**config.mk**
```make
export PLATFORM = ihp-sg13g2
export DESIGN_NAME = array_35_ctrl_flat
export DESIGN_NICKNAME = d
export VERILOG_FILES = /design/src/rtl/array_pkg.sv /design/src/rtl/array_35_ctrl_if.sv /design/src/rtl/array_resp_fifo.sv /design/src/rtl/array_35_ctrl.sv /design/src/flat_wrapper.sv
export SDC_FILE = /design/constraint.sdc
export NUM_CORES = 1
export LEC_CHECK = 0
export BUFFER_PORTS_ARGS = -buffer_cell sg13g2_buf_2
export CELL_PAD_IN_SITES_DETAIL_PLACEMENT = 0
export CELL_PAD_IN_SITES_GLOBAL_PLACEMENT = 1
export CORE_AREA = 18 18 177 180
export CTS_CLUSTER_DIAMETER = 120
export CTS_CLUSTER_SIZE = 5
export DETAILED_ROUTE_END_ITERATION = 7
export DIE_AREA = 0 0 195 198
export PLACE_DENSITY_LB_ADDON = 0.1
export SETUP_SLACK_MARGIN = 0.4
export SLEW_MARGIN = 20
export SYNTH_ARGS = -nofsm -noshare
export SYNTH_HDL_FRONTEND = slang
export SYNTH_SLANG_ARGS = --single-unit
export TNS_END_PERCENT = 100
```
**constraint.sdc**
```tcl
create_clock -name clock -period 1.3 [get_ports clock]
set_input_delay 0.26 -clock clock [delete_from_list [all_inputs] [get_ports clock]]
set_output_delay 0.26 -clock clock [all_outputs]
set_load 0.03 [all_outputs]
```
**src/rtl/array_pkg.sv**
```systemverilog
// Shared constants and state encoding for the array_35 front-end controller.
// Purely declarative: no logic, no latency, no flow control.
package array_pkg;

    localparam int ADDR_W = 8;
    localparam int DATA_W = 48;
    localparam int MASK_W = 8;
    localparam int LANE_W = DATA_W / MASK_W;

    typedef enum logic {
        INIT = 1'b0,
        RUN  = 1'b1
    } state_t;

endpackage

```
**src/rtl/array_35_ctrl_if.sv**
```systemverilog
// Client request/response channel plus the macro RW port of array_35_ctrl.
// slave = controller side, master = client/macro side.
interface array_35_ctrl_if #(
    parameter int ADDR_W = array_pkg::ADDR_W,
    parameter int DATA_W = array_pkg::DATA_W,
    parameter int MASK_W = array_pkg::MASK_W
);

    logic              req_valid;
    logic              req_ready;
    logic              req_write;
    logic [ADDR_W-1:0] req_addr;
    logic [MASK_W-1:0] req_mask;
    logic [DATA_W-1:0] req_wdata;
    logic              resp_valid;
    logic              resp_ready;
    logic [DATA_W-1:0] resp_rdata;
    logic              init_done;
    logic              mem_en;
    logic              mem_wmode;
    logic [ADDR_W-1:0] mem_addr;
    logic [MASK_W-1:0] mem_wmask;
    logic [DATA_W-1:0] mem_wdata;
    logic [DATA_W-1:0] mem_rdata;

    modport slave (
        input  req_valid, req_write, req_addr, req_mask, req_wdata, resp_ready, mem_rdata,
        output req_ready, resp_valid, resp_rdata, init_done,
               mem_en, mem_wmode, mem_addr, mem_wmask, mem_wdata
    );

    modport master (
        output req_valid, req_write, req_addr, req_mask, req_wdata, resp_ready, mem_rdata,
        input  req_ready, resp_valid, resp_rdata, init_done,
               mem_en, mem_wmode, mem_addr, mem_wmask, mem_wdata
    );

endinterface

```
**src/rtl/array_resp_fifo.sv**
```systemverilog
// Small response FIFO with registered count; head is valid whenever count != 0.
// Push and pop in one cycle are both honoured; a push into a full FIFO without pop is dropped.
module array_resp_fifo #(
    parameter int DEPTH = 2,
    parameter int WIDTH = 48,
    parameter int CNT_W = $clog2(DEPTH + 1)
) (
    input  logic             clock,
    input  logic             reset_n,
    input  logic             push,
    input  logic [WIDTH-1:0] push_data,
    input  logic             pop,
    output logic [CNT_W-1:0] count,
    output logic [WIDTH-1:0] head
);

    localparam int PTR_W = (DEPTH > 1) ? $clog2(DEPTH) : 1;

    logic [WIDTH-1:0] slots [DEPTH];
    logic [PTR_W-1:0] wr_ptr;
    logic [PTR_W-1:0] rd_ptr;
    logic             do_push;
    logic             do_pop;

    function automatic logic [PTR_W-1:0] bump(input logic [PTR_W-1:0] p);
        return (p == PTR_W'(DEPTH - 1)) ? '0 : p + 1'b1;
    endfunction

    assign do_pop  = pop && (count != '0);
    assign do_push = push && ((count != CNT_W'(DEPTH)) || do_pop);
    assign head    = slots[rd_ptr];

    // Payload storage needs no reset: count gates every read of it.
    always_ff @(posedge clock) begin
        if (do_push) begin
            slots[wr_ptr] <= push_data;
        end
    end

    always_ff @(posedge clock or negedge reset_n) begin
        if (!reset_n) begin
            wr_ptr <= '0;
            rd_ptr <= '0;
            count  <= '0;
        end else begin
            if (do_push) begin
                wr_ptr <= bump(wr_ptr);
            end
            if (do_pop) begin
                rd_ptr <= bump(rd_ptr);
            end
            case ({do_push, do_pop})
                2'b10:   count <= count + 1'b1;
                2'b01:   count <= count - 1'b1;
                default: count <= count;
            endcase
        end
    end

endmodule

```
**src/rtl/array_35_ctrl.sv**
```systemverilog
// Zero-fills the 256x48 array after reset, then maps valid/ready requests onto its RW port.
// Read latency 2 cycles; reads stall once queued plus in-flight responses reach RESP_DEPTH, writes never stall.
module array_35_ctrl #(
    parameter int ADDR_W     = array_pkg::ADDR_W,
    parameter int DATA_W     = array_pkg::DATA_W,
    parameter int MASK_W     = array_pkg::MASK_W,
    parameter int RESP_DEPTH = 2
) (
    input  logic             clock,
    input  logic             reset_n,
    array_35_ctrl_if.slave   bus
);

    import array_pkg::*;

    localparam int CNT_W = $clog2(RESP_DEPTH + 1);
    localparam logic [ADDR_W-1:0] LAST_ADDR = '1;

    state_t            state;
    logic [ADDR_W-1:0] init_addr;
    logic              init_done_q;
    logic              inflight;
    logic [CNT_W-1:0]  fifo_count;
    logic [DATA_W-1:0] fifo_head;
    logic [CNT_W:0]    occ_next;
    logic              pop;
    logic              read_ok;
    logic              fire;

    assign pop      = bus.resp_valid && bus.resp_ready;
    // Occupancy after this cycle's pop; a new read must still find a free slot when it lands.
    assign occ_next = {1'b0, fifo_count} + (CNT_W + 1)'(inflight) - (CNT_W + 1)'(pop);
    assign read_ok  = occ_next < (CNT_W + 1)'(RESP_DEPTH);

    assign bus.req_ready  = (state == RUN) && (bus.req_write || read_ok);
    assign fire           = bus.req_valid && bus.req_ready;
    assign bus.resp_valid = (fifo_count != '0);
    assign bus.resp_rdata = fifo_head;
    assign bus.init_done  = init_done_q;

    // Gating the init write with reset_n keeps the macro idle while reset is held.
    always_comb begin
        if (state == INIT) begin
            bus.mem_en    = reset_n;
            bus.mem_wmode = 1'b1;
            bus.mem_addr  = init_addr;
            bus.mem_wmask = {MASK_W{1'b1}};
            bus.mem_wdata = '0;
        end else begin
            bus.mem_en    = fire;
            bus.mem_wmode = bus.req_write;
            bus.mem_addr  = bus.req_addr;
            bus.mem_wmask = bus.req_mask;
            bus.mem_wdata = bus.req_wdata;
        end
    end

    always_ff @(posedge clock or negedge reset_n) begin
        if (!reset_n) begin
            state       <= INIT;
            init_addr   <= '0;
            init_done_q <= 1'b0;
            inflight    <= 1'b0;
        end else begin
            inflight <= (state == RUN) && fire && !bus.req_write;
            case (state)
                INIT: begin
                    if (init_addr == LAST_ADDR) begin
                        state       <= RUN;
                        init_done_q <= 1'b1;
                    end else begin
                        init_addr <= init_addr + 1'b1;
                    end
                end
                RUN:     state <= RUN;
                default: state <= INIT;
            endcase
        end
    end

    array_resp_fifo #(
        .DEPTH (RESP_DEPTH),
        .WIDTH (DATA_W),
        .CNT_W (CNT_W)
    ) u_resp_fifo (
        .clock     (clock),
        .reset_n   (reset_n),
        .push      (inflight),
        .push_data (bus.mem_rdata),
        .pop       (pop),
        .count     (fifo_count),
        .head      (fifo_head)
    );

endmodule

```
**src/flat_wrapper.sv**
```systemverilog
// flat-port wrapper written by rule: the top's interface ports become plain ports
module array_35_ctrl_flat import array_pkg::*;
#(
    parameter int ADDR_W     = array_pkg::ADDR_W,
    parameter int DATA_W     = array_pkg::DATA_W,
    parameter int MASK_W     = array_pkg::MASK_W,
    parameter int RESP_DEPTH = 2
)
  (clock, reset_n, bus_req_valid, bus_req_write, bus_req_addr, bus_req_mask, bus_req_wdata, bus_resp_ready, bus_mem_rdata, bus_req_ready, bus_resp_valid, bus_resp_rdata, bus_init_done, bus_mem_en, bus_mem_wmode, bus_mem_addr, bus_mem_wmask, bus_mem_wdata);
  array_35_ctrl_if #(.ADDR_W(ADDR_W), .DATA_W(DATA_W), .MASK_W(MASK_W)) bus_i ();
  input  logic clock;
  input  logic reset_n;
  input wire logic [$bits(bus_i.req_valid)-1:0] bus_req_valid;
  input wire logic [$bits(bus_i.req_write)-1:0] bus_req_write;
  input wire logic [$bits(bus_i.req_addr)-1:0] bus_req_addr;
  input wire logic [$bits(bus_i.req_mask)-1:0] bus_req_mask;
  input wire logic [$bits(bus_i.req_wdata)-1:0] bus_req_wdata;
  input wire logic [$bits(bus_i.resp_ready)-1:0] bus_resp_ready;
  input wire logic [$bits(bus_i.mem_rdata)-1:0] bus_mem_rdata;
  output wire logic [$bits(bus_i.req_ready)-1:0] bus_req_ready;
  output wire logic [$bits(bus_i.resp_valid)-1:0] bus_resp_valid;
  output wire logic [$bits(bus_i.resp_rdata)-1:0] bus_resp_rdata;
  output wire logic [$bits(bus_i.init_done)-1:0] bus_init_done;
  output wire logic [$bits(bus_i.mem_en)-1:0] bus_mem_en;
  output wire logic [$bits(bus_i.mem_wmode)-1:0] bus_mem_wmode;
  output wire logic [$bits(bus_i.mem_addr)-1:0] bus_mem_addr;
  output wire logic [$bits(bus_i.mem_wmask)-1:0] bus_mem_wmask;
  output wire logic [$bits(bus_i.mem_wdata)-1:0] bus_mem_wdata;
  assign bus_i.req_valid = bus_req_valid;
  assign bus_i.req_write = bus_req_write;
  assign bus_i.req_addr = bus_req_addr;
  assign bus_i.req_mask = bus_req_mask;
  assign bus_i.req_wdata = bus_req_wdata;
  assign bus_i.resp_ready = bus_resp_ready;
  assign bus_i.mem_rdata = bus_mem_rdata;
  assign bus_req_ready = bus_i.req_ready;
  assign bus_resp_valid = bus_i.resp_valid;
  assign bus_resp_rdata = bus_i.resp_rdata;
  assign bus_init_done = bus_i.init_done;
  assign bus_mem_en = bus_i.mem_en;
  assign bus_mem_wmode = bus_i.mem_wmode;
  assign bus_mem_addr = bus_i.mem_addr;
  assign bus_mem_wmask = bus_i.mem_wmask;
  assign bus_mem_wdata = bus_i.mem_wdata;
  array_35_ctrl #(.ADDR_W(ADDR_W), .DATA_W(DATA_W), .MASK_W(MASK_W), .RESP_DEPTH(RESP_DEPTH)) u_core (.clock(clock), .reset_n(reset_n), .bus(bus_i));
endmodule
```
==> results of run 1 <==
==> worst reg2reg max path: stages, from the launching register on <==
cell and delay [ns]:
dfrbpq_2 0.20, buf_2 0.08, buf_8 0.07, nand2b_2 0.06, o21ai_1 0.12, buf_4 0.16, buf_8 0.09, buf_16 0.08
mux2_2 0.17
==> logic make-up after synthesis <==
logic type,Yosys count
buffers and inverters,35
muxes,155
AOI/OAI and AO/OA,23
DFF,111
xor gates and xnor gates,2
and+or+nand+nor,89
other,1
==> registers in the layout, summed over array words and instances (netlist names) <==
signal                     cells
u_core.bus.init_done           1
u_core.inflight                1
u_core.init_addr               8
u_core.state                   1
u_core.u_resp_fifo.count       2
u_core.u_resp_fifo.rd_ptr      1
u_core.u_resp_fifo.slots      96
u_core.u_resp_fifo.wr_ptr      1
==> routing by layer <==
layer   routed length, µm  up-vias  GRT usage, %
Metal1                  -     2217             -
Metal2              11900     1784          18.6
Metal3               9760       23          12.2
Metal4                 66        0             0
Metal5                  0        -             0
==> layout by cell type (no fill, tap or decap), types with 5 or more instances in the layout <==
cell type / count
nand2b_1: 11
mux2_1: 129
mux2_2: 26
buf_1: 15
tiehi: 96
a21oi_1: 7
buf_4: 19
and2_1: 37
dfrbpq_2: 7
o21ai_1: 9
a21o_1: 5
buf_8: 86
nand2_1: 7
and2_2: 14
buf_2: 166
buf_16: 36
dfrbpq_1: 104
inv_1: 8
==> stage by stage <==
stage,hold slack (ns),area (µm²)
floorplan,0.269,10700
global route,0.112,15700
detailed placement,0.282,12700
CTS,0.129,14900
finish,0.145,15700
global placement,0.276,12700
==> synthesized netlist by cell type <==
library cell,n
a21o_1,5
nor2b_1,2
or2_1,1
and2_1,51
a22oi_1,1
nand2b_2,1
buf_1,9
nand3_1,2
nor2_1,3
mux2_2,16
nand3b_1,2
a21oi_1,8
and3_1,1
tiehi,1
buf_8,4
nor3_1,2
buf_2,6
or3_2,1
nand2b_1,12
xnor2_1,2
and4_1,1
nand2_1,8
o21ai_1,9
buf_4,3
buf_16,6
mux2_1,139
dfrbpq_1,111
nand4_1,2
inv_1,7
==> power by group <==
part	switching [mW]	internal [mW]
Sequential	0.0188	4.64
Clock	0.929	1.85
Combinational	0.394	0.949
Total	1.34	7.43
==> final timing paths <==
path	from	to	slack, ns	cells after the start
worst min register to register	u_core.bus.init_done$_DFFE_PN0P_	u_core.bus.init_done$_DFFE_PN0P_	0.30	1
max in group asynchronous	reset_n	u_core.u_resp_fifo.count[0]$_DFFE_PN0P_	0.86	2
worst max-delay path	u_core.state$_DFF_PN0_	bus_mem_en	0.04	5
min in group clock	bus_req_valid	u_core.inflight$_DFF_PN0_	0.15	3
worst max register to register	u_core.u_resp_fifo.count[1]$_DFFE_PN0P_	u_core.u_resp_fifo.slots[1][1]$_DFFE_PP_	0.15	8
worst min-delay path	reset_n	u_core.init_addr[3]$_DFFE_PN0P_	0.15	1
==> repair_timing <==
item | CTS | global route
pin swaps | 3 | 10
hold buffers | 0 | 0
setup buffers | 21 | 13
setup endpoints to repair | 216 | 222
resized for setup | 180 | 75
==> layout make-up <==
type | count | area share, %
clock buffer | 17 | 4.76
clock inverter | 1 | 0.0346
inverter | 7 | 0.242
multi-input combinational | 269 | 25.4
sequential | 111 | 34.6
tie | 96 | 4.43
timing repair buffer | 305 | 30.5
==> metrics.md, run 1 <==
| Metric | Value |
|---|---|
| Setup repair after global routing missed its margin | `true` |
| Area Growth Syn to Fin | `58.5%` |
| Critical path's top delay family | `buffers and inverters` |
| Peak ir drop on the vdd network | `6.89 mV` |
| Cell types occupying the most area after synthesis | `dfrbpq_1 (55%), mux2_1 (25%), and2_1 (4.7%)` |
| CTS H-Tree Depth | `4` |
| Die area | `just under 40000 µm²` |
| Setup Viol. Count Final | `0` |
| Count of nets after finishing | `about 900` |
| Period Utilization, post-route | `96.8%` |
| Area used by sequential logic in the layout | `approximately 5500 µm²` |
| CTS root buffer | `buf_8` |
| Maximum achievable frequency | `795 MHz` |
| Share of synthesized cell area in and, or, nand and nor gates | `between 8 and 9%` |
| Post-detail-place hpwl | `17500 µm` |
| Core outline area | `25100 µm²` |
| Data required time of the critical path | `1.04 ns` |
| Input/output buffers | `~230` |
| Unique masters post-synth | `29` |
| Worst Max-Slew Pin Slew | `approximately 0.22 ns` |
| Violated checks | `fanout limit` |
| First-pass GRT wire length | `32500 µm` |
| Count of endpoints failing hold in the final timing report | `0` |
| Main combinational cell family by area after synthesis | `multiplexers` |
| Final-layout fill cell count | `1219` |
| Shortest period the worst path allows | `1.26 ns` |
| Synthesized-area fraction occupied by ao, oa, aoi and oai cells | `2.30%` |
| Worst-case setup slack after placement | `0.0441 ns` |
| Setup Crit Path Kind | `flop to output pin` |
| Sink Count | `111` |
| Max-capacitance violation count | `0` |
| Final Skew | `0.00582 ns` |
| Maximum single-stage delay on the critical path | `0.23 ns` |
| Starting Density | `around two fifths` |
| Final weighted congestion in routability-driven placement | `0.628` |
| Gate count after technology mapping | `416` |
| Rows | `42` |
| CTS tree | `done` |
| Post-Route Utilization | `62.6%` |
| Count of nets left with antenna violations after detail routing | `0` |
| Final non-filler cell total | `806` |
| Kind of start point of the critical path | `flop` |
| Standard cell with the maximum stage delay on the critical path | `dfrbpq_2` |
| DR vias/cell | `4.99` |
| Post-route worst setup slack | `0.0422 ns` |
| XOR/XNOR Fraction of Synth Area | `0.292%` |
| Vias in the first global route | `4600` |
| Outcome | `complete, but fails checks` |
| TritonRoute pass-1 iters | `4` |
| Number of buffer and inverter stages on the critical path | `2` |
| Share of cells above drive strength 1 | `a little under half` |
| Number of buffers between clock root and the deepest sink | `2` |
| Data arrival, critical path | `1.00 ns` |
| Number of diodes added for antenna fixing | `0` |
| Worst-path fanout max | `5` |
| Max-slew violations | `0` |
| Worst hold path class | `primary input to asynchronous set/reset pin` |
| Overall power consumption | `8.78 mW` |
| IO Pins | `234` |
| Combined area of the multi-input logic cells | `4000 µm²` |
| Synthesis warning total | `1` |
| Largest area contributor in the synthesized netlist | `dfrbpq_1` |
| WL per Instance | `27.0 µm` |
| Share of the synthesized area in the top cell type | `54.8%` |
| Power Dens Cells | `about 560 nW/µm²` |
| Cell count after placement | `754` |
| Total DRC errors in the routed layout | `0` |
| Post-synth design cell area | `9930 µm²` |
| Grt ovf | `0` |
| Static Leak | `between 700 and 800 nW` |
| Sequential element share of the synthesized area | `about 55%` |
| Post-Route WL | `21800 µm` |
| Clock input transition at the sequential cells of the worst setup and hold paths | `0.03 ns` |
| Sort of element at the end of the critical path | `output pin` |
| Max-fanout violation count | `1` |
| Share of cell area taken by muxes after synthesis | `28.6%` |
| X dimension of the die | `195 µm` |
| Avg Synthesized Cell Area | `23.9 µm²` |
| Total clock buffers created by CTS | `17` |
| #FFs+latches synth | `111` |
| Setup Total Neg Slack | `0 ns` |
| Clock insertion delay at the later pin of the skew report | `0.30 ns` |
| Global-route usage over all layers | `7.49%` |
| Pin count of the biggest net entering global routing | `17` |
| Height of the die | `around 200 µm` |
| Number of tap cells added at floorplan | `0` |
| Initial antenna violation count | `0` |
| Total via count in the routed design | `4024` |
| Number of DRC violations after detailed-routing iteration 0 | `around 120` |
| Critical Path, Cell by Cell | `buf_8, nand2_2, a21o_1, o21ai_1, buf_2` |
| Relative slew slack | `between 90 and 100%` |
Note: power is estimated with default switching activity, not from simulation.
==> run 2: changes to the inputs <==
==> constraint.sdc (replaced) <==
create_clock -name clock -period 1.6 [get_ports clock]
set_input_delay 0.32 -clock clock [delete_from_list [all_inputs] [get_ports clock]]
set_output_delay 0.32 -clock clock [all_outputs]
set_load 0.03 [all_outputs]
==> metrics.md, run 2 (synthesis gave the netlist of run 1 again) <==
| Metric | Value |
|---|---|
| Outcome | `complete, but fails checks` |
| Violated checks | `fanout limit` |
| Count of nets left with antenna violations after detail routing | `0 (unchanged)` |
| Final non-filler cell total | `804 (-0.25%)` |
| Clock share of power | `32.0% (+0.4 points)` |
| Initial antenna violation count | `0 (unchanged)` |
| Maximum single-stage delay on the critical path | `0.24 ns (about the same)` |
| Data required time of the critical path | `1.28 ns (+0.24 ns)` |
| Number of tap cells added at floorplan | `0 (unchanged)` |
| Relative slew slack | `90.5% (-0.63 points)` |
| Area Growth Syn to Fin | `55.2%` |
| Global-route usage over all layers | `7.85% (+0.35 points)` |
| Cell count after placement | `754 (unchanged)` |
| WL per Instance | `29.1 µm (+7.8%)` |
| Metal2 layer wirelength in the final routing | `12300 µm (+2.6%)` |
| Internal power consumption | `5.97 mW (-20%)` |
| Amount of wire on Metal3 after detailed routing | `10900 µm (+12%)` |
| DR vias/cell | `5.09 (+2.0%)` |
| Biggest regs | `u_core.u_resp_fifo.slots: 96 flops, u_core.init_addr: 8 flops, u_core.u_resp_fifo.count: 2 flops` |
| CTS H-Tree Depth | `4 (unchanged)` |
| Max-fanout violation count | `1 (unchanged)` |
| IO Pins | `234 (unchanged)` |
| Number of buffer and inverter stages on the critical path | `3 (+1)` |
| Period Utilization, post-route | `a little over four fifths` |
| CTS root buffer | `buf_8` |
| Data arrival, critical path | `1.03 ns (+0.03 ns)` |
| Share of cells above drive strength 1 | `41.2% (-4.0 points)` |
| Total clock buffers created by CTS | `17 (unchanged)` |
| Sort of element at the end of the critical path | `output pin` |
| Rows | `42 (unchanged)` |
| Static Leak | `773 nW (+2.0%)` |
| Comb power frac | `14.4% (-0.9 points)` |
| Starting Density | `39.5% (unchanged)` |
| Fraction of power spent switching nets | `15.5% (+0.16 points)` |
| Setup Crit Path Kind | `flop to output pin` |
| Worst-path fanout max | `8 (+3)` |
| Number of DRC violations after detailed-routing iteration 0 | `145 (+18%)` |
| Critical path's top delay family | `buffers and inverters` |
| Peak ir drop on the vdd network | `8.27 mV (+20%)` |
| TritonRoute pass-1 iters | `4 (unchanged)` |
| Setup repair after global routing missed its margin | `true` |
| Seq pwr share | `53.7% (+0.6 points)` |
| Vias in the first global route | `4603 (+0.065%)` |
| Post-Route WL | `23400 µm (+7.5%)` |
| CTS tree | `done` |
| Number of buffers between clock root and the deepest sink | `2 (unchanged)` |
| Worst Max-Slew Pin Slew | `0.238 ns (+0.0157 ns)` |
| Input/output buffers | `233 (unchanged)` |
| Final weighted congestion in routability-driven placement | `0.666 (+6.2%)` |
| Final Skew | `0.00732 ns (+0.00150 ns)` |
| Total via count in the routed design | `4093 (+1.7%)` |
| X dimension of the die | `195 µm (unchanged)` |
| Height of the die | `198 µm (unchanged)` |
| Clock insertion delay at the later pin of the skew report | `0.30 ns (about the same)` |
| Hold bufs inserted after CTS | `0 (unchanged)` |
| Setup Viol. Count Final | `0 (unchanged)` |
| Max-capacitance violation count | `0 (unchanged)` |
| Sink Count | `111 (unchanged)` |
| Shortest period the worst path allows | `1.35 ns` |
| Max-slew violations | `0 (unchanged)` |
| Count of nets after finishing | `922 (-0.22%)` |
| Setup Total Neg Slack | `0 ns (unchanged)` |
| Number of diodes added for antenna fixing | `0 (unchanged)` |
| Count of endpoints failing hold in the final timing report | `0 (unchanged)` |
| Clock input transition at the sequential cells of the worst setup and hold paths | `0.03 ns (about the same)` |
| Critical Path, Cell by Cell | `buf_8, buf_16, mux2_1, buf_4` |
| Routed length on Metal4 | `267 µm (+300%)` |
| Kind of start point of the critical path | `flop` |
| First-pass GRT wire length | `33800 µm (+3.9%)` |
| Worst hold path class | `primary input to flop` |
| Leading cell type in the layout, fill and taps excluded | `mux2_1` |
| Die area | `38600 µm² (unchanged)` |
| Power Dens Cells | `458 nW/µm² (-18%)` |
| Total DRC errors in the routed layout | `0 (unchanged)` |
| Top reg by flops | `u_core.u_resp_fifo.slots` |
| Grt ovf | `0 (unchanged)` |
| Max reg flops | `96 (unchanged)` |
| Commonest cells after routing, fill and taps aside | `mux2_1 (139), buf_2 (135), dfrbpq_1 (108), tiehi (96)` |
| Post-detail-place hpwl | `17800 µm (+1.8%)` |
| Standard cell with the maximum stage delay on the critical path | `dfrbpq_2` |
| Switch Pwr | `1.09 mW (-19%)` |
| Maximum achievable frequency | `742 MHz` |
| Pin count of the biggest net entering global routing | `17 (unchanged)` |
| Core outline area | `25100 µm² (unchanged)` |
-- run 2: cell count changes in the layout (fill, tap and decap cells not counted), moves of 3 or more --
cell | previous run | this run
buf_4 | 19 | 66
buf_2 | 166 | 135
buf_8 | 86 | 66
mux2_1 | 129 | 139
mux2_2 | 26 | 16
and2_1 | 37 | 45
and2_2 | 14 | 6
buf_1 | 15 | 23
buf_16 | 36 | 30
dfrbpq_1 | 104 | 108
dfrbpq_2 | 7 | 3
nand2b_1 | 11 | 8
nand2b_2 | 2 | 5
-- run 2: final timing paths --
| check | startpoint | to | slack, ns | cells after the start |
|---|---|---|---|---|
| setup / recovery | u_core.u_resp_fifo.rd_ptr$_DFFE_PN0P_ | bus_resp_rdata[40] | 0.25 | 4 |
| setup reg to reg | u_core.inflight$_DFF_PN0_ | u_core.u_resp_fifo.count[0]$_DFFE_PN0P_ | 0.26 | 14 |
| min in group asynchronous | reset_n | u_core.init_addr[1]$_DFFE_PN0P_ | 0.26 | 1 |
| hold / removal | bus_req_valid | u_core.inflight$_DFF_PN0_ | 0.20 | 3 |
| max in group asynchronous | reset_n | u_core.init_addr[0]$_DFFE_PN0P_ | 1.11 | 2 |
| hold reg to reg | u_core.bus.init_done$_DFFE_PN0P_ | u_core.bus.init_done$_DFFE_PN0P_ | 0.29 | 1 |
-- run 2: cell type report --
cell class / instances / area, µm²
Fill cell: 1227 / 9730
Clock buffer: 17 / 749
Multi-Input combinational cell: 269 / 3960
Timing Repair Buffer: 303 / 4520
Inverter: 7 / 38.1
Tie cell: 96 / 697
Sequential cell: 111 / 5440
Clock inverter: 1 / 5.44
-- run 2: what timing repair did --
action,CTS,global route
pin swaps,3,5
endpoints found under the setup margin,122,172
resized for setup,129,136
setup buffers,23,9
-- run 2: power by group through the flow --
stage | clock network (mW) | logic [mW] | registers [mW]
CTS | 2.31 | 0.894 | 3.79
global route | 2.40 | 1.06 | 3.79
floorplan | 0 | 0.422 | 3.80
global placement | 0 | 0.619 | 3.82
finish | 2.26 | 1.02 | 3.79
detailed placement | 0 | 0.620 | 3.82
-- run 2: through the flow --
stage / power, mW / worst slack [ns] / util [%] / area, µm² / hold WS (ns)
after CTS: 6.99 / 0.256 / 56.8 / 14300 / 0.188
final: 7.07 / 0.253 / 61.3 / 15400 / 0.203
after global routing: 7.25 / 0.190 / 61.3 / 15400 / 0.179
after floorplan: 4.22 / 0.488 / - / 10600 / 0.269
after detailed placement: 4.44 / 0.193 / 49.8 / 12500 / 0.279
after global placement: 4.44 / 0.248 / 49.8 / 12500 / 0.276
-- run 2: routing by layer --
layer	up-vias	track usage [%]	share of wire, %
Metal1	2215	-	-
Metal2	1850	18.8	52
Metal3	28	13.2	47
Metal4	0	0	1.1
Metal5	-	0	0
-- run 2: worst reg2reg max path: cells and delay by family, from the launching register on --
family                 cells  stage delay [ns]
DFF                        1             0.19
muxes                      1             0.12
AOI/OAI and AO/OA          1             0.07
buffers and inverters     11             0.71
and+or+nand+nor            1             0.11
==> run 3: changes to the inputs <==
--- a/config.mk
+++ b/config.mk
@@ -8,11 +8,11 @@
 export BUFFER_PORTS_ARGS = -buffer_cell sg13g2_buf_2
 export CELL_PAD_IN_SITES_DETAIL_PLACEMENT = 0
 export CELL_PAD_IN_SITES_GLOBAL_PLACEMENT = 1
-export CORE_AREA = 18 18 177 180
+export CORE_AREA = 18 18 183 186
 export CTS_CLUSTER_DIAMETER = 120
 export CTS_CLUSTER_SIZE = 5
 export DETAILED_ROUTE_END_ITERATION = 7
-export DIE_AREA = 0 0 195 198
+export DIE_AREA = 0 0 201 204
 export PLACE_DENSITY_LB_ADDON = 0.1
 export SETUP_SLACK_MARGIN = 0.4
 export SLEW_MARGIN = 20
==> constraint.sdc (replaced) <==
create_clock -name clock -period 1.2 [get_ports clock]
set_input_delay 0.24 -clock clock [delete_from_list [all_inputs] [get_ports clock]]
set_output_delay 0.24 -clock clock [all_outputs]
set_load 0.03 [all_outputs]
==> metrics.md, run 3 (synthesis gave the netlist of run 1 again) <==
| Metric | Value |
|---|---|
| Post-detail-place hpwl | `17400 µm (-2.3%)` |
| Sink Count | `111 (unchanged)` |
| Vias in the first global route | `4730 (+2.8%)` |
| Max-capacitance violation count | `0 (unchanged)` |
| Top reg by flops | `u_core.u_resp_fifo.slots` |
| Biggest regs | `u_core.u_resp_fifo.slots: 96 flops, u_core.init_addr: 8 flops, u_core.u_resp_fifo.count: 2 flops` |
| Final weighted congestion in routability-driven placement | `0.642 (-3.6%)` |
| Critical path's top delay family | `buffers and inverters` |
| Highest routing layer actually used | `Metal4` |
| Maximum achievable frequency | `821 MHz` |
| Maximum single-stage delay on the critical path | `0.21 ns (-0.03 ns)` |
| Max-slew violations | `0 (unchanged)` |
| Clock insertion delay at the later pin of the skew report | `0.30 ns (about the same)` |
| Commonest cells after routing, fill and taps aside | `buf_2 (153), dfrbpq_1 (101), mux2_1 (100), tiehi (96), buf_8 (78)` |
| Metal2 layer wirelength in the final routing | `11500 µm (-6.1%)` |
| Critical path origin | `u_core.state$_DFF_PN0_` |
| Clock input transition at the sequential cells of the worst setup and hold paths | `0.03 ns (about the same)` |
| Share of cells above drive strength 1 | `51.5% (+10 points)` |
| Grt ovf | `0 (unchanged)` |
| Total via count in the routed design | `4013 (-2.0%)` |
| Relative slew slack | `91.1% (+0.59 points)` |
| Leading cell type in the layout, fill and taps excluded | `buf_2` |
| Sort of element at the end of the critical path | `output pin` |
| Routed length on Metal4 | `45 µm (-83%)` |
| Rows | `44 (+4.8%)` |
| Number of DRC violations after detailed-routing iteration 0 | `105 (-28%)` |
| Final Skew | `0.00581 ns (-0.00151 ns)` |
| Total DRC errors in the routed layout | `0 (unchanged)` |
| Count of nets after finishing | `937 (+1.6%)` |
| Worst-case hold slack | `0.125 ns (-0.0776 ns)` |
| Static Leak | `887 nW (+15%)` |
| Data arrival, critical path | `0.98 ns (-0.05 ns)` |
| Setup Crit Path Kind | `flop to output pin` |
| Shortest period the worst path allows | `between 1 and 1.5 ns` |
| Initial antenna violation count | `0 (unchanged)` |
| Max reg flops | `96 (unchanged)` |
| Global-route usage over all layers | `7.12% (-0.73 points)` |
| Post-Route WL | `22400 µm (-4.1%)` |
| Worst hold path class | `primary input to flop` |
| Standard cell with the maximum stage delay on the critical path | `dfrbpq_2` |
| TritonRoute pass-1 iters | `4 (unchanged)` |
| Worst-path fanout max | `6 (-2)` |
| Core outline area | `27400 µm² (+8.9%)` |
| Number of buffers between clock root and the deepest sink | `2 (unchanged)` |
| Kind of start point of the critical path | `flop` |
| Power Dens Cells | `585 nW/µm² (+28%)` |
| Worst reg2reg path startpoint | `u_core.u_resp_fifo.count[1]$_DFFE_PN0P_` |
| Start point of the worst min-delay path | `bus_req_valid` |
| Outcome | `complete, but fails checks` |
| First-pass GRT wire length | `33400 µm (-1.1%)` |
| WL per Instance | `27.4 µm (-5.9%)` |
| Number of diodes added for antenna fixing | `0 (unchanged)` |
| Area Growth Syn to Fin | `64.8%` |
| Setup repair after global routing missed its margin | `true` |
| Die area | `41000 µm² (+6.2%)` |
| Max-fanout violation count | `1 (unchanged)` |
| Total clock buffers created by CTS | `17 (unchanged)` |
| Input/output buffers | `233 (unchanged)` |
| IO Pins | `234 (unchanged)` |
| Peak ir drop on the vdd network | `7.57 mV (-8.4%)` |
| Amount of wire on Metal3 after detailed routing | `10900 µm (about the same)` |
| Count of nets left with antenna violations after detail routing | `0 (unchanged)` |
| Critical Path, Cell by Cell | `buf_8, nand2_2, a21o_1, o21ai_1, buf_2` |
| Number of buffer and inverter stages on the critical path | `2 (-1)` |
| Starting Density | `36.3% (-3.2 points)` |
| Worst-case setup slack after placement | `-0.0369 ns (-0.230 ns)` |
| Period Utilization, post-route | `102%` |
| Hold bufs inserted after CTS | `0 (unchanged)` |
| Overall power consumption | `9.57 mW (+35%)` |
| DR vias/cell | `4.90 (-3.8%)` |
| CTS tree | `done` |
| Violated checks | `fanout limit, setup timing` |
| CTS root buffer | `buf_8` |
| X dimension of the die | `201 µm (+3.1%)` |
| Height of the die | `204 µm (+3.0%)` |
| Setup Viol. Count Final | `26 (+26)` |
| Pin count of the biggest net entering global routing | `17 (unchanged)` |
| Worst Max-Slew Pin Slew | `0.223 ns (-0.0149 ns)` |
| Count of endpoints failing hold in the final timing report | `0 (unchanged)` |
| CTS H-Tree Depth | `4 (unchanged)` |
| Post-route worst setup slack | `-0.0182 ns (-0.271 ns)` |
| Data required time of the critical path | `0.96 ns (-0.32 ns)` |
| Number of tap cells added at floorplan | `0 (unchanged)` |
-- run 3: cell count changes in the layout (fill, tap and decap cells not counted), moves of 7 or more --
cell / before / now
and2_1: 45 / 23
and2_2: 6 / 28
buf_16: 30 / 48
buf_2: 135 / 153
buf_4: 66 / 36
buf_8: 66 / 78
dfrbpq_1: 108 / 101
dfrbpq_2: 3 / 10
mux2_1: 139 / 100
mux2_2: 16 / 55
-- run 3: final timing paths --
| check | slack [ns] | to | cells after the start |
|---|---|---|---|
| min reg2reg | 0.31 | u_core.init_addr[7]$_DFFE_PN0P_ | 1 |
| min in group asynchronous | 0.19 | u_core.init_addr[6]$_DFFE_PN0P_ | 1 |
| max in group asynchronous | 0.72 | u_core.u_resp_fifo.count[0]$_DFFE_PN0P_ | 2 |
| max reg2reg | 0.08 | u_core.u_resp_fifo.slots[0][19]$_DFFE_PP_ | 8 |
| min | 0.13 | u_core.inflight$_DFF_PN0_ | 3 |
| max | -0.02 | bus_mem_en | 5 |
-- run 3: area by class of cell --
type / instances / area (µm²)
fill: 1297 / 11000
tie: 96 / 697
clock inverter: 1 / 5.44
clock buffer: 17 / 749
multi-input combinational: 269 / 4100
inverter: 7 / 38.1
sequential: 111 / 5460
timing repair buffer: 318 / 5320
-- run 3: timing repair --
| action | 4_1_cts | 5_1_grt |
|---|---|---|
| gates resized for setup | 237 | 57 |
| gates cloned | 0 | 0 |
| endpoints found under the setup margin | 223 | 225 |
| pin swaps | 10 | 9 |
| setup buffers | 25 | 11 |
-- run 3: stage by stage --
step / TNS [ns] / cells / area (µm²) / utilization (%)
3_5_place_dp: -0.710 / 765 / 12900 / 47.1
3_3_place_gp: 0 / 765 / 12900 / 47.1
2_1_floorplan: 0 / 511 / 11000 / -
6_report: -0.135 / 819 / 16400 / 59.8
5_1_grt: -4.99 / 819 / 16400 / 59.8
4_1_cts: -1.75 / 808 / 15600 / 57.1
-- run 3: worst min-delay path: stages --
cell      delay, ns
buf_2          0.07
nand3b_1       0.04
a21oi_1        0.03
-- run 3: power by group --
| part | internal (mW) | switching, mW |
|---|---|---|
| Clock | 2.00 | 1.03 |
| Combinational | 1.06 | 0.437 |
| Sequential | 5.03 | 0.0188 |
-- run 3: metal layers --
| layer | vias to the layer above | GRT usage [%] |
|---|---|---|
| Metal1 | 2246 | - |
| Metal2 | 1759 | 16.1 |
| Metal3 | 8 | 12.6 |
| Metal4 | 0 | 0.0421 |
| Metal5 | - | 0 |
